==> src/rtl/teclado_pkg.sv <==
// teclado_pkg
// Shared definitions for the keypad scanner:
//   state_e   - scanner/debounce state machine states
//   KEY_*     - codes for the non-digit keys of the calculator keypad
//   map4x4    - converts a (row, col) position on the 4x4 keypad to its code
package teclado_pkg;

  typedef enum logic [1:0] {
    SCAN     = 2'd0,
    DEBOUNCE = 2'd1,
    HELD     = 2'd2
  } state_e;

  localparam logic [3:0] KEY_STAR = 4'hF;
  localparam logic [3:0] KEY_HASH = 4'hE;
  localparam logic [3:0] KEY_A    = 4'hD;
  localparam logic [3:0] KEY_B    = 4'hC;
  localparam logic [3:0] KEY_C    = 4'hB;
  localparam logic [3:0] KEY_D    = 4'hA;

  // Physical layout, row-major:  1 2 3 A / 4 5 6 B / 7 8 9 C / * 0 # D
  function automatic logic [3:0] map4x4(input logic [1:0] row, input logic [1:0] col);
    logic [3:0] code;
    case ({row, col})
      4'h0:    code = 4'h1;
      4'h1:    code = 4'h2;
      4'h2:    code = 4'h3;
      4'h3:    code = KEY_A;
      4'h4:    code = 4'h4;
      4'h5:    code = 4'h5;
      4'h6:    code = 4'h6;
      4'h7:    code = KEY_B;
      4'h8:    code = 4'h7;
      4'h9:    code = 4'h8;
      4'hA:    code = 4'h9;
      4'hB:    code = KEY_C;
      4'hC:    code = KEY_STAR;
      4'hD:    code = 4'h0;
      4'hE:    code = KEY_HASH;
      default: code = KEY_D;
    endcase
    return code;
  endfunction

endpackage

==> src/rtl/teclado_fifo.sv <==
// teclado_fifo
// Small synchronous FIFO buffering accepted key codes.
// Ports:
//   clk_i    - clock
//   rst_i    - asynchronous active-high reset, empties the FIFO
//   push_i   - write data_i (accepted when not full, or when popping the same cycle)
//   data_i   - code to store
//   pop_i    - remove the head entry (ignored when empty)
//   head_o   - entry at the head, zero while empty
//   full_o   - all DEPTH entries occupied
//   empty_o  - no entries
module teclado_fifo
  import teclado_pkg::*;
#(
  parameter int DEPTH = 4,
  parameter int WIDTH = 4
) (
  input  logic             clk_i,
  input  logic             rst_i,
  input  logic             push_i,
  input  logic [WIDTH-1:0] data_i,
  input  logic             pop_i,
  output logic [WIDTH-1:0] head_o,
  output logic             full_o,
  output logic             empty_o
);

  localparam int AW = $clog2(DEPTH);
  localparam int PW = AW + 1;

  // Pointers carry one extra wrap bit so full and empty can be told apart.
  logic [PW-1:0]    wrPtr_q, wrPtr_d;
  logic [PW-1:0]    rdPtr_q, rdPtr_d;
  logic [WIDTH-1:0] mem_q [DEPTH];
  logic             doPush;
  logic             doPop;

  assign empty_o = (wrPtr_q == rdPtr_q);
  assign full_o  = (wrPtr_q[AW] != rdPtr_q[AW]) && (wrPtr_q[AW-1:0] == rdPtr_q[AW-1:0]);

  // A pop frees a slot in the same edge, so a push while full is still taken.
  assign doPop  = pop_i && !empty_o;
  assign doPush = push_i && (!full_o || doPop);

  assign head_o = empty_o ? '0 : mem_q[rdPtr_q[AW-1:0]];

  always_comb begin
    wrPtr_d = wrPtr_q;
    rdPtr_d = rdPtr_q;
    if (doPush) wrPtr_d = wrPtr_q + PW'(1);
    if (doPop)  rdPtr_d = rdPtr_q + PW'(1);
  end

  always_ff @(posedge clk_i or posedge rst_i) begin
    if (rst_i) begin
      wrPtr_q <= '0;
      rdPtr_q <= '0;
    end else begin
      wrPtr_q <= wrPtr_d;
      rdPtr_q <= rdPtr_d;
    end
  end

  // Storage needs no reset: head_o is masked while the FIFO is empty.
  always_ff @(posedge clk_i) begin
    if (doPush) mem_q[wrPtr_q[AW-1:0]] <= data_i;
  end

endmodule

==> src/rtl/teclado_scan.sv <==
// teclado_scan
// Matrix keypad scanner: drives one row low at a time, synchronises and
// debounces the column returns, encodes each accepted press and buffers the
// codes in a FIFO read out over a valid/ready handshake.
// Ports:
//   clk        - system clock
//   rst        - asynchronous active-high reset
//   col_n      - column returns, active low, asynchronous
//   row_n      - row drives, active low, at most one low
//   key_code   - code at the FIFO head
//   key_valid  - FIFO not empty
//   key_ready  - consumer takes key_code when key_valid is also high
//   key_held   - an accepted key has not yet been confirmed released
//   overflow   - one-cycle pulse when an accepted code is dropped (FIFO full)
module teclado_scan #(
  parameter int ROWS       = 4,
  parameter int COLS       = 4,
  parameter int SCAN_DIV   = 1000,
  parameter int DEBOUNCE   = 8,
  parameter int FIFO_DEPTH = 4,
  parameter int MAP_EN     = 1,
  parameter int KEY_W      = ($clog2(ROWS * COLS) > 4) ? $clog2(ROWS * COLS) : 4
) (
  input  logic             clk,
  input  logic             rst,
  input  logic [COLS-1:0]  col_n,
  output logic [ROWS-1:0]  row_n,
  output logic [KEY_W-1:0] key_code,
  output logic             key_valid,
  input  logic             key_ready,
  output logic             key_held,
  output logic             overflow
);

  import teclado_pkg::*;

  localparam int RW = $clog2(ROWS);
  localparam int CW = $clog2(COLS);
  localparam int SW = $clog2(SCAN_DIV);
  localparam logic [7:0] DEB_CNT = 8'(DEBOUNCE);

  logic [COLS-1:0]  colMeta_q;
  logic [COLS-1:0]  colSync_q;
  logic [SW-1:0]    slot_q, slot_d;
  state_e           state_q, state_d;
  logic [RW-1:0]    rowPtr_q, rowPtr_d;
  logic [CW-1:0]    col_q, col_d;
  logic [7:0]       cnt_q, cnt_d;
  logic             held_q, held_d;
  logic             push_q, push_d;
  logic [KEY_W-1:0] pushCode_q, pushCode_d;
  logic             overflow_q, overflow_d;

  logic             sampleNow;
  logic             anyLow;
  logic [CW-1:0]    lowCol;
  logic [RW-1:0]    rowNext;
  logic [7:0]       cntInc;
  logic [KEY_W-1:0] keyCode;
  logic [ROWS-1:0]  rowOneHot;

  logic             fifoPop;
  logic             fifoFull;
  logic             fifoEmpty;

  assign sampleNow = (slot_q == SW'(SCAN_DIV - 1));
  assign anyLow    = ~&colSync_q;
  assign rowNext   = (rowPtr_q == RW'(ROWS - 1)) ? '0 : rowPtr_q + RW'(1);
  assign cntInc    = cnt_q + 8'd1;
  assign rowOneHot = ROWS'(1) << rowPtr_q;

  // Gated by rst directly so that row 0 is driven in the very first cycle
  // after reset is released, giving that slot its full length.
  assign row_n = rst ? '1 : ~rowOneHot;

  // Lowest-index low column wins when several keys share the row.
  always_comb begin
    lowCol = '0;
    for (int i = COLS - 1; i >= 0; i--) begin
      if (!colSync_q[i]) lowCol = CW'(i);
    end
  end

  generate
    if (MAP_EN != 0) begin : gMap
      always_comb begin
        keyCode      = '0;
        keyCode[3:0] = map4x4(rowPtr_q[1:0], lowCol[1:0]);
      end
    end else begin : gRaw
      always_comb begin
        keyCode = KEY_W'(rowPtr_q) * KEY_W'(COLS) + KEY_W'(lowCol);
      end
    end
  endgenerate

  // Scan/debounce state machine, evaluated once per slot on its last cycle.
  // The row pointer stays put while debouncing or held so the same row keeps
  // being observed. The state literal DEBOUNCE is package-qualified because
  // the parameter of the same name shadows it inside this module.
  always_comb begin
    state_d    = state_q;
    rowPtr_d   = rowPtr_q;
    col_d      = col_q;
    cnt_d      = cnt_q;
    held_d     = held_q;
    push_d     = 1'b0;
    pushCode_d = pushCode_q;
    slot_d     = sampleNow ? '0 : slot_q + SW'(1);

    // key_held rises as the code is written, together with key_valid.
    if (push_q) held_d = 1'b1;

    if (sampleNow) begin
      unique case (state_q)
        SCAN: begin
          if (anyLow) begin
            col_d = lowCol;
            if (DEB_CNT <= 8'd1) begin
              push_d     = 1'b1;
              pushCode_d = keyCode;
              cnt_d      = '0;
              state_d    = HELD;
            end else begin
              cnt_d   = 8'd1;
              state_d = teclado_pkg::DEBOUNCE;
            end
          end else begin
            rowPtr_d = rowNext;
          end
        end

        teclado_pkg::DEBOUNCE: begin
          if (anyLow && (lowCol == col_q)) begin
            if (cntInc >= DEB_CNT) begin
              push_d     = 1'b1;
              pushCode_d = keyCode;
              cnt_d      = '0;
              state_d    = HELD;
            end else begin
              cnt_d = cntInc;
            end
          end else begin
            cnt_d    = '0;
            state_d  = SCAN;
            rowPtr_d = rowNext;
          end
        end

        HELD: begin
          if (!anyLow) begin
            if (cntInc >= DEB_CNT) begin
              cnt_d    = '0;
              held_d   = 1'b0;
              state_d  = SCAN;
              rowPtr_d = rowNext;
            end else begin
              cnt_d = cntInc;
            end
          end else begin
            cnt_d = '0;
          end
        end

        default: state_d = SCAN;
      endcase
    end
  end

  assign fifoPop    = key_valid && key_ready;
  assign overflow_d = push_q && fifoFull && !fifoPop;

  // Synchroniser starts at all-high so reset never looks like a press.
  always_ff @(posedge clk or posedge rst) begin
    if (rst) begin
      colMeta_q  <= '1;
      colSync_q  <= '1;
      slot_q     <= '0;
      state_q    <= SCAN;
      rowPtr_q   <= '0;
      col_q      <= '0;
      cnt_q      <= '0;
      held_q     <= 1'b0;
      push_q     <= 1'b0;
      pushCode_q <= '0;
      overflow_q <= 1'b0;
    end else begin
      colMeta_q  <= col_n;
      colSync_q  <= colMeta_q;
      slot_q     <= slot_d;
      state_q    <= state_d;
      rowPtr_q   <= rowPtr_d;
      col_q      <= col_d;
      cnt_q      <= cnt_d;
      held_q     <= held_d;
      push_q     <= push_d;
      pushCode_q <= pushCode_d;
      overflow_q <= overflow_d;
    end
  end

  teclado_fifo #(
    .DEPTH (FIFO_DEPTH),
    .WIDTH (KEY_W)
  ) uFifo (
    .clk_i   (clk),
    .rst_i   (rst),
    .push_i  (push_q),
    .data_i  (pushCode_q),
    .pop_i   (fifoPop),
    .head_o  (key_code),
    .full_o  (fifoFull),
    .empty_o (fifoEmpty)
  );

  assign key_valid = !fifoEmpty;
  assign key_held  = held_q;
  assign overflow  = overflow_q;

endmodule

==> config.mk <==
export PLATFORM = ihp-sg13g2
export DESIGN_NAME = teclado_scan
export DESIGN_NICKNAME = d
export VERILOG_FILES = /design/src/rtl/teclado_pkg.sv /design/src/rtl/teclado_fifo.sv /design/src/rtl/teclado_scan.sv
export SDC_FILE = /design/constraint.sdc
export NUM_CORES = 1
export LEC_CHECK = 0
export ABC_CLOCK_PERIOD_IN_PS = 1800
export BUFFER_PORTS_ARGS = -buffer_cell sg13g2_buf_2
export CORE_ASPECT_RATIO = 0.75
export CORE_MARGIN = 20
export CORE_UTILIZATION = 25
export DETAILED_ROUTE_END_ITERATION = 8
export GPL_TIMING_DRIVEN = 0
export PLACE_DENSITY = 0.39
export REMOVE_ABC_BUFFERS = 1
export SYNTH_ARGS = -nofsm -noshare
export SYNTH_HDL_FRONTEND = slang
export SYNTH_SLANG_ARGS = --single-unit
==> constraint.sdc <==
create_clock -name clk -period 1.8 [get_ports clk]
set_clock_uncertainty 0.15 [all_clocks]
set_input_delay 0 -clock clk [delete_from_list [all_inputs] [get_ports clk]]
set_output_delay 0 -clock clk [all_outputs]
set_load 0.02 [all_outputs]
==> summary.txt, run 1 <==
Number of tapcells: 0
Synth warn: 1
Crit path time final: 1605 ps
Register-to-Register Path Depth: 5
GRT Overall Usage: 3.567%
Synth Instances: 262
Layout Cells excl Fill: 317
Sequential fraction of the synthesis area: 54.51%
Clock slew at reported path FFs: 30 ps
Ys flop type: dfrbpq_1
Max layer used: Metal4
Initial DRT Pass Iterations: 4
Max-cap violations: 0
Critical path origin: slot_q[0]$_DFF_PP0_
Fin nets: 326
P_leak: 0.8703 uW
Metal4 wire len: 108 um
Worst Path Required: 1700 ps
# IOs: 18
Post-DRT Antenna Nets: 0
Cell area after synthesis: 0.005033 sq mm
Overall die width: 203.8 um
Final setup viols: 0
Port-buffer cells: 17
Critical path endpoint: rowPtr_q[1]$_DFFE_PP0P_
Skew-Pair Late Insertion Delay: 180 ps
Grt ovf: 0
Cells after DPL: 301
Design Area, Final: 0.005643 sq mm
Clock Sinks: 56
Metal3 routed WL: 4350 um
Final HPWL DP: 6019 um
Commonest non-fill, non-tap cell in the layout: dfrbpq_1
Crit. End Element: flop
Dominant cell type by area after synthesis: dfrbpq_1
Max-fanout violation count: 0
Via count: 1917
Routability cong.: 0.4920
Core ar.: 0.01918 sq mm
CTS Buffer Depth: 2
Initial antenna violation count: 0
Cell Pwr Density: 483.3 mW/mm^2
Complex-gate fraction of the synthesized area: 7.136%
Post-place instance area: 0.005322 sq mm
DIE AREA: 0.03320 sq mm
Mux cell area share after synthesis: 12.40%
DRT iter0 DRCs: 51
Fmax: 623.2 MHz
Area Overhead vs Synth: 12.11%
Row cnt: 31
Reg2reg end: rowPtr_q[1]$_DFFE_PP0P_
Maximum fanout along the worst path: 7
Min-delay src: colMeta_q[0]$_DFF_PP1_
Status: completed
Slew Viols, Final: 0
CTS H-tree lvls: 3
DR vias/cell: 6.047
Die height: 162.9 um
Initial Utilization: 26.24%
CTS root buf: buf_8
Final Hold Vio Count: 0
Ratio of cells with drive above 1 in the final layout: 10.41%
Post-synthesis register bit count: 56
Critical path arrival: 1500 ps
Final Core Density: 29.42%
Simple-Gate Fraction of Synth Area: 18.10%
Critical path class: flop to flop
Top cell type's share of synthesized area: 54.51%
Number of global-route vias before repair: 2177
Worst min path class: flop to flop
Setup TNS: 0 ps
CTS buffer count: 9
Final Cycle Share: 89.15%
Largest family of logic cells by synthesized area: simple AND/OR/NAND/NOR gates
Post-synthesis xor/xnor area fraction: 4.326%
Slew HR: 84.22%
Peak VDD IR: 5.814 mV
Antenna diodes: 0
Area contributors post-synth: dfrbpq_1 55%, mux2_1 9.4%, o21ai_1 3.4%
First-pass GRT wire length: 13370 um
Post-Syn Area per Cell: 19.21 sq um
Wire length on Metal2: 3647 um
FF-to-FF setup slack: 200 ps
CTS tree: built
Residual DRC: 0
Largest net degree at the start of global routing: 9
Commonest cells after routing, fill and taps aside: 56 x dfrbpq_1, 26 x mux2_1, 19 x o21ai_1
Total Wirelength: 8106 um
Wire per inst: 25.57 um
Synth unique cells: 33
Hold Worst Slack: 42.34 ps
Unrepaired setup endpoints after global routing: no
Worst flop-to-flop path startpoint: slot_q[0]$_DFF_PP0_
Least-Margin Pin Slew: 395.7 ps
Crit path launch type: flop
Filler Cells Inserted: 1273
-- metrics by stage --
| step | total power [uW] | worst slack (ps) |
|---|---|---|
| floorplan | 1993 | 464.7 |
| global placement | 2056 | 103.0 |
| detailed placement | 2077 | -39.36 |
| CTS | 2758 | 192.1 |
| global route | 2829 | 12.12 |
| finish | 2727 | 195.3 |
-- per-layer routing --
metal,vias up,GRT usage (%)
Metal1,1041,-
Metal2,861,7.404
Metal3,15,6.886
Metal4,0,0
Metal5,-,0
-- what timing repair did --
item                                   4_1_cts  5_1_grt
hold buffers                                 5        0
setup buffers                                2        0
pin swaps                                    1        1
setup endpoints to repair                    8        1
gates resized for setup                      1        0
endpoints found under the hold margin        8        0
-- synth_stat cells (6+ instances only) --
cell type   n
nor2b_1     8
and2_1      9
nand2b_1    8
nand3_1     7
inv_1      16
dfrbpq_1   56
nor3_1      6
xor2_1      6
o21ai_1    19
nand2_1    18
a21oi_1    14
nor2_1     18
xnor2_1     9
mux2_1     26
-- final cells by class --
| class | count | area (sq um) | area share [%] |
|---|---|---|---|
| sequential | 56 | 2743 | 48.62 |
| inverter | 16 | 87.09 | 1.543 |
| multi-input combinational | 181 | 2123 | 37.62 |
| tie | 16 | 116.1 | 2.058 |
| timing repair buffer | 39 | 361.1 | 6.399 |
| clock buffer | 9 | 212.3 | 3.762 |
-- sequential cells by signal, indices dropped and copies added (netlist names) --
register	flops
uFifo.mem_q	16
slot_q	10
colMeta_q	4
colSync_q	4
pushCode_q	4
cnt_q	3
uFifo.rdPtr_q	3
uFifo.wrPtr_q	3
col_q	2
rowPtr_q	2
state_q	2
key_held	1
overflow	1
push_q	1
-- kinds of logic after synthesis --
group / Yosys count
compound gates: 38
flops: 56
xor+xnor: 15
simple gates: 98
buf+inv: 24
mux: 30
other cells: 1
-- critical path, cell delays in order, from the launching register on --
cell and delay, ps:
dfrbpq_1 220, nand3_1 220, nor4_2 370, nand3_1 240
nor3_1 150, xor2_1 130
-- power by group --
part / switching (uW) / internal, uW
sequential: 11.5 / 1720
combinational: 157 / 172
clock: 295 / 368
total: 464 / 2260
-- worst min-delay path by stage --
stage | slack, ps | depth (start not counted) | end
finish | 40 | 0 | colSync_q[0]$_DFF_PP1_
global route | 50 | 0 | colSync_q[2]$_DFF_PP1_
CTS | 40 | 0 | colSync_q[0]$_DFF_PP1_
detailed placement | -40 | 2 | colMeta_q[2]$_DFF_PP1_
global placement | -40 | 2 | colMeta_q[3]$_DFF_PP1_
floorplan | -100 | 1 | colMeta_q[0]$_DFF_PP1_
Note: power is estimated with default switching activity, not from simulation.
==> inputs of run 2 (changes only) <==
--- a/config.mk
+++ b/config.mk
@@ -7,2 +7,3 @@
 export LEC_CHECK = 0
+export ABC_AREA = 1
 export ABC_CLOCK_PERIOD_IN_PS = 1800
--- a/constraint.sdc
+++ b/constraint.sdc
@@ -4,2 +4,2 @@
 set_output_delay 0 -clock clk [all_outputs]
-set_load 0.02 [all_outputs]
+set_load 0.01 [all_outputs]
==> run 2 against run 1 <==
The flow now finishes with violations (negative hold slack); register-to-register slack gained 70 ps; maximum frequency grew 4.3%; critical path depth grew 3; synthesized cell count grew 18%; combinational power shrank 21%; first-iteration DRC count grew 53%; wire length shrank 5.8%; area after synthesis shrank 4.3%; core utilization shrank 0.50 points; final cell count grew 14%; via count grew 6.1%; power shrank 1.9%.
==> summary.txt, run 2 <==
Status: finished, violations left
Failing checks: negative hold slack
Cell area after synthesis: 0.004817 sq mm
Worst Path Required: 1700 ps
Hold Worst Slack: -3.781 ps
GRT Metal2 Usage: 7.160%
Residual DRC: 0
Power Total: 2676 uW
Clock network power share: 25.2%
Critical path arrival: 1430 ps
Sequential fraction of the synthesis area: 56.95%
DRT iter0 DRCs: 78
Crit. End Element: flop
Reg area: 0.002743 sq mm
Post-Syn Area per Cell: 15.59 sq um
Via count: 2034
Worst min path class: primary input to asynchronous set/reset pin
Setup WS pre-CTS: 254.5 ps
Slew HR: 85.25%
Layout Cells excl Fill: 361
Fin nets: 370
Post-CTS setup buffers: 0
Final HPWL DP: 5687 um
Total Wirelength: 7639 um
Core ar.: 0.01873 sq mm
Post-synth top cells: 62 x nand2_1, 56 x dfrbpq_1, 41 x inv_1
Dominant cell type by area after synthesis: dfrbpq_1
Wire per inst: 21.16 um
Crit path time final: 1538 ps
Maximum fanout along the worst path: 8
Filler Cells Inserted: 1256
Most common cell in the netlist: nand2_1
DR vias/cell: 5.634
Reg2reg end: uFifo.mem_q[3][2]$_DFFE_PP_
Routability cong.: 0.4695
Die height: 160.2 um
Largest net degree at the start of global routing: 9
CTS tree: built
Slew Viols, Final: 0
# IOs: 18
Critical path class: flop to flop
Area Overhead vs Synth: 12.43%
CTS root buf: buf_8
Ys flop type: dfrbpq_1
Max-fanout violation count: 0
Sw power: 484.1 uW
Busiest grt layer: Metal2
First-pass GRT wire length: 12230 um
Clock slew at reported path FFs: 30 ps
Final WS setup: 262.0 ps
CTS H-tree lvls: 3
Post-DRT Antenna Nets: 0
Final Hold Vio Count: 1
Area contributors post-synth: dfrbpq_1 57%, nand2_1 9.3%, o21ai_1 6.6%
Final setup viols: 0
Overall die width: 200.3 um
Metal4 usage: 0%
Register-to-Register Path Depth: 8
P_leak: 0.8528 uW
Least-Margin Pin Slew: 369.8 ps
Row cnt: 31
Seq pwr share: 65.1%
Final Cycle Share: 85.45%
Setup TNS: 0 ps
Grt ovf: 0
Synth warn: 1
Synth unique cells: 25
Initial DRT Pass Iterations: 4
Number of tapcells: 0
Initial antenna violation count: 0
Metal3 global-route usage: 6.470%
Port-buffer cells: 17
Peak VDD IR: 4.588 mV
Initial Utilization: 25.72%
Max reg flops: 16
Area of the multi-input gates: 0.001780 sq mm
CTS buffer count: 9
Crit path launch type: flop
Antenna diodes: 0
Max-cap violations: 0
CTS Buffer Depth: 2
Commonest non-fill, non-tap cell in the layout: nand2_1
Clock Sinks: 56
Skew-Pair Late Insertion Delay: 180 ps
Top cell type's share of synthesized area: 56.95%
Post-synthesis register bit count: 56
Sw frac: 18.09%
FF-to-FF setup slack: 260 ps
Int Pwr: 2191 uW
Comb pwr share: 9.7%
DIE AREA: 0.03209 sq mm
GRT Overall Usage: 3.400%
Ratio of cells with drive above 1 in the final layout: 9.972%
Synth Instances: 309
Worst flop-to-flop path startpoint: uFifo.rdPtr_q[0]$_DFFE_PP0P_
Commonest cells after routing, fill and taps aside: 62 x nand2_1, 56 x dfrbpq_1, 41 x inv_1
Unrepaired setup endpoints after global routing: no
Fmax: 650.2 MHz
Number of global-route vias before repair: 2070
Cell Pwr Density: 494.2 mW/mm^2
Cells after DPL: 347
run 2: repair_timing:
action,CTS,global route
resized for setup,0,0
endpoints found under the hold margin,8,0
hold buffers,5,0
run 2: worst max-delay path by stage:
stage                                               to                         start
after global routing       uFifo.mem_q[3][0]$_DFFE_PP_  uFifo.rdPtr_q[0]$_DFFE_PP0P_
final                      uFifo.mem_q[3][2]$_DFFE_PP_  uFifo.rdPtr_q[0]$_DFFE_PP0P_
after detailed placement   uFifo.mem_q[3][0]$_DFFE_PP_  uFifo.rdPtr_q[0]$_DFFE_PP0P_
after floorplan           uFifo.wrPtr_q[2]$_DFFE_PP0P_  uFifo.rdPtr_q[0]$_DFFE_PP0P_
after global placement     uFifo.mem_q[3][0]$_DFFE_PP_  uFifo.rdPtr_q[0]$_DFFE_PP0P_
after CTS                  uFifo.mem_q[3][0]$_DFFE_PP_  uFifo.rdPtr_q[0]$_DFFE_PP0P_
run 2: layout make-up:
class	count	area share [%]
sequential	56	50.65
tie	16	2.144
multi-input combinational	203	32.86
inverter	43	4.456
timing repair buffer	34	5.963
clock buffer	9	3.920
run 2: stage by stage:
step | utilization, % | cell area, sq um
global placement | 26.88 | 5035
detailed placement | 27.35 | 5122
finish | 28.92 | 5416
CTS | 28.92 | 5416
global route | 28.92 | 5416
floorplan | - | 4881
run 2: cells by family (layout without fill, tap and decap cells):
kind of cell	count (synthesis)	after routing	share of synthesized area, %
AND/OR/NAND/NOR	134	134	22.37
AO/OA/AOI/OAI	59	59	11.56
flip-flops	56	56	56.95
buffers and inverters	49	86	5.951
XOR/XNOR	10	10	3.013
other	1	16	0.1507
run 2: per-layer routing:
layer	routed length (um)	vias up	share of wire, %
Metal5	0	-	0
Metal3	3836	11	50
Metal2	3783	905	50
Metal4	20	0	0.26
Metal1	-	1118	-
run 2: power groups by stage:
stage	clock, uW	sequential, uW	combinational [uW]
after floorplan	0	1770	150
after global placement	0	1780	221
after detailed placement	0	1760	261
after CTS	697	1740	266
after global routing	739	1740	296
final	675	1740	260
run 2: worst max-delay path, stage by stage, from the launching register on:
cell and delay (ps):
dfrbpq_1 180, buf_1 170, xor2_1 110, nor2_1 100, nand3b_1 240, nand3b_1 140
buf_1 190, nand2_1 80, o21ai_1 50
==> inputs of run 3 (changes only) <==
Settings changed: ABC_CLOCK_PERIOD_IN_PS 1800 to 1410, BUFFER_PORTS_ARGS -buffer_cell sg13g2_buf_2 to not set, DONT_BUFFER_PORTS set to 1, PLACE_DENSITY 0.39 to 0.4.
Clock period 1.8 ns to 1.41 ns, I/O delays scaled along.
==> run 3 against run 2 <==
The run now ends clean; sequential power grew 28%; clock power rose by 25%; maximum frequency rose by 19%; global-route usage is 0.064 points higher; combinational power is 26% higher; register-to-register slack got worse by 140 ps; worst setup slack got worse by 140 ps.
==> summary.txt, run 3 (synthesis results as in run 2) <==
Status: completed
Worst Path Required: 1320 ps
CTS root buf: buf_8
Commonest cells after routing, fill and taps aside: 60 x nand2_1, 56 x dfrbpq_1, 41 x inv_1
Commonest non-fill, non-tap cell in the layout: nand2_1
Max-fanout violation count: 0
Register-to-Register Path Depth: 7
Fin nets: 372
Max reg flops: 16
Grt ovf: 0
Ratio of cells with drive above 1 in the final layout: 9.642%
Max incr delay on CP: 210 ps
Via count: 1999
CTS H-tree lvls: 3
Critical path origin: slot_q[0]$_DFF_PP0_
Skew-Pair Late Insertion Delay: 180 ps
Post-place instance area: 0.004975 sq mm
Worst flop-to-flop path startpoint: slot_q[0]$_DFF_PP0_
Total Wirelength: 7663 um
Number of global-route vias before repair: 2093
Final Cycle Share: 91.37%
Number of tapcells: 0
Design Area, Final: 0.005490 sq mm
Residual DRC: 0
Post-DRT Antenna Nets: 0
Final Hold Vio Count: 0
Seq pwr share: 65.5%
Area Overhead vs Synth: 13.97%
Die height: 160.2 um
Row cnt: 31
Maximum fanout along the worst path: 7
Setup TNS: 0 ps
Final setup viols: 0
Final HPWL DP: 5718 um
Slew Viols, Final: 0
Cell family with most CP delay: simple AND/OR/NAND/NOR gates
FF-to-FF setup slack: 120 ps
Clock slew at reported path FFs: 30 ps
Slew HR: 90.49%
Least-Margin Pin Slew: 238.4 ps
Fmax: 776.2 MHz
Critical path arrival: 1200 ps
Initial DRT Pass Iterations: 4
Routability cong.: 0.4753
Cell Pwr Density: 618.6 mW/mm^2
Peak VDD IR: 4.808 mV
Initial Utilization: 25.72%
CP max-delay cell: dfrbpq_1
Clock network power share: 24.9%
Reg2reg end: cnt_q[0]$_DFFE_PP0P_
Int Pwr: 2790 uW
Crit path time final: 1288 ps
Wire per inst: 21.11 um
Largest net degree at the start of global routing: 9
# IOs: 18
GRT Overall Usage: 3.464%
DRT iter0 DRCs: 33
CP Buf/Inv Count: 1
CTS tree: built
CTS Buffer Depth: 2
Critical path class: flop to flop
Sw power: 604.9 uW
Max-cap violations: 0
Port-buffer cells: 0
Clock Sinks: 56
Comb pwr share: 9.7%
Sw frac: 17.81%
CTS buffer count: 9
P_leak: 0.8429 uW
Core ar.: 0.01873 sq mm
DR vias/cell: 5.507
First-pass GRT wire length: 12570 um
Initial antenna violation count: 0
Worst min path class: flop to flop
CP Cell Sequence: nand3_1 > nor2_2 > nand2_2 > buf_1 > nor3_2 > nor2b_1 > a21oi_1
Overall die width: 200.3 um
Antenna diodes: 0
Crit path depth: 7
Crit path launch type: flop
Critical path endpoint: cnt_q[0]$_DFFE_PP0P_
Crit. End Element: flop
DIE AREA: 0.03209 sq mm
## run 3: per-layer routing
layer	wire, um	vias up	GRT usage (%)	share of wire, %
Metal4	39	0	0	0.51
Metal1	-	1119	-	-
Metal2	3644	874	7.256	48
Metal5	0	-	0	0
Metal3	3979	6	6.622	52
## run 3: per-stage QoR
stage	worst slack, ps	util, %	instances	hold slack (ps)	power, uW
6_report	121.7	29.31	363	42.62	3396
5_1_grt	-6.566	29.31	363	44.34	3546
4_1_cts	5.885	28.53	351	43.51	3431
3_5_place_dp	-186.3	26.56	331	-97.52	2543
3_3_place_gp	-196.6	26.06	318	-97.14	2525
2_1_floorplan	160.4	-	318	-99.16	2452
## run 3: worst register-to-register path: cells and delay by family, from the launching register on
kind,cells,stage delay (ps)
buf+inv,1,80
flops,1,210
simple gates,5,660
compound gates,1,70
## run 3: layout make-up
cell class	instances	area [sq um]
repair buffers	36	372.0
flip-flops and latches	56	2743
multi-input cells	203	1805
inverters	43	241.3
fillers	1284	13240
clock buffers	9	212.3
tie cells	16	116.1
## run 3: power groups by stage
stage | clock network (uW) | logic [uW] | registers (uW)
after global placement | 0 | 249 | 2280
after global routing | 935 | 386 | 2230
after floorplan | 0 | 192 | 2260
after detailed placement | 0 | 300 | 2240
final | 845 | 328 | 2220
after CTS | 888 | 322 | 2220
## run 3: timing repair
item,4_1_cts,5_1_grt
resized for setup,3,13
gates cloned,0,0
setup buffers,5,12
hold buffers,6,0
setup endpoints to repair,24,29
endpoints found under the hold margin,12,0
pin swaps,1,4
## run 3: how the worst min path moves through the flow
| stage | startpoint | to | slack (ps) | cells after the start |
|---|---|---|---|---|
| global route | colMeta_q[2]$_DFF_PP1_ | colSync_q[2]$_DFF_PP1_ | 40 | 0 |
| global placement | col_n[1] | colMeta_q[1]$_DFF_PP1_ | -100 | 1 |
| floorplan | col_n[0] | colMeta_q[0]$_DFF_PP1_ | -100 | 1 |
| detailed placement | col_n[2] | colMeta_q[2]$_DFF_PP1_ | -100 | 1 |
| finish | colMeta_q[2]$_DFF_PP1_ | colSync_q[2]$_DFF_PP1_ | 40 | 0 |
| CTS | colMeta_q[2]$_DFF_PP1_ | colSync_q[2]$_DFF_PP1_ | 40 | 0 |
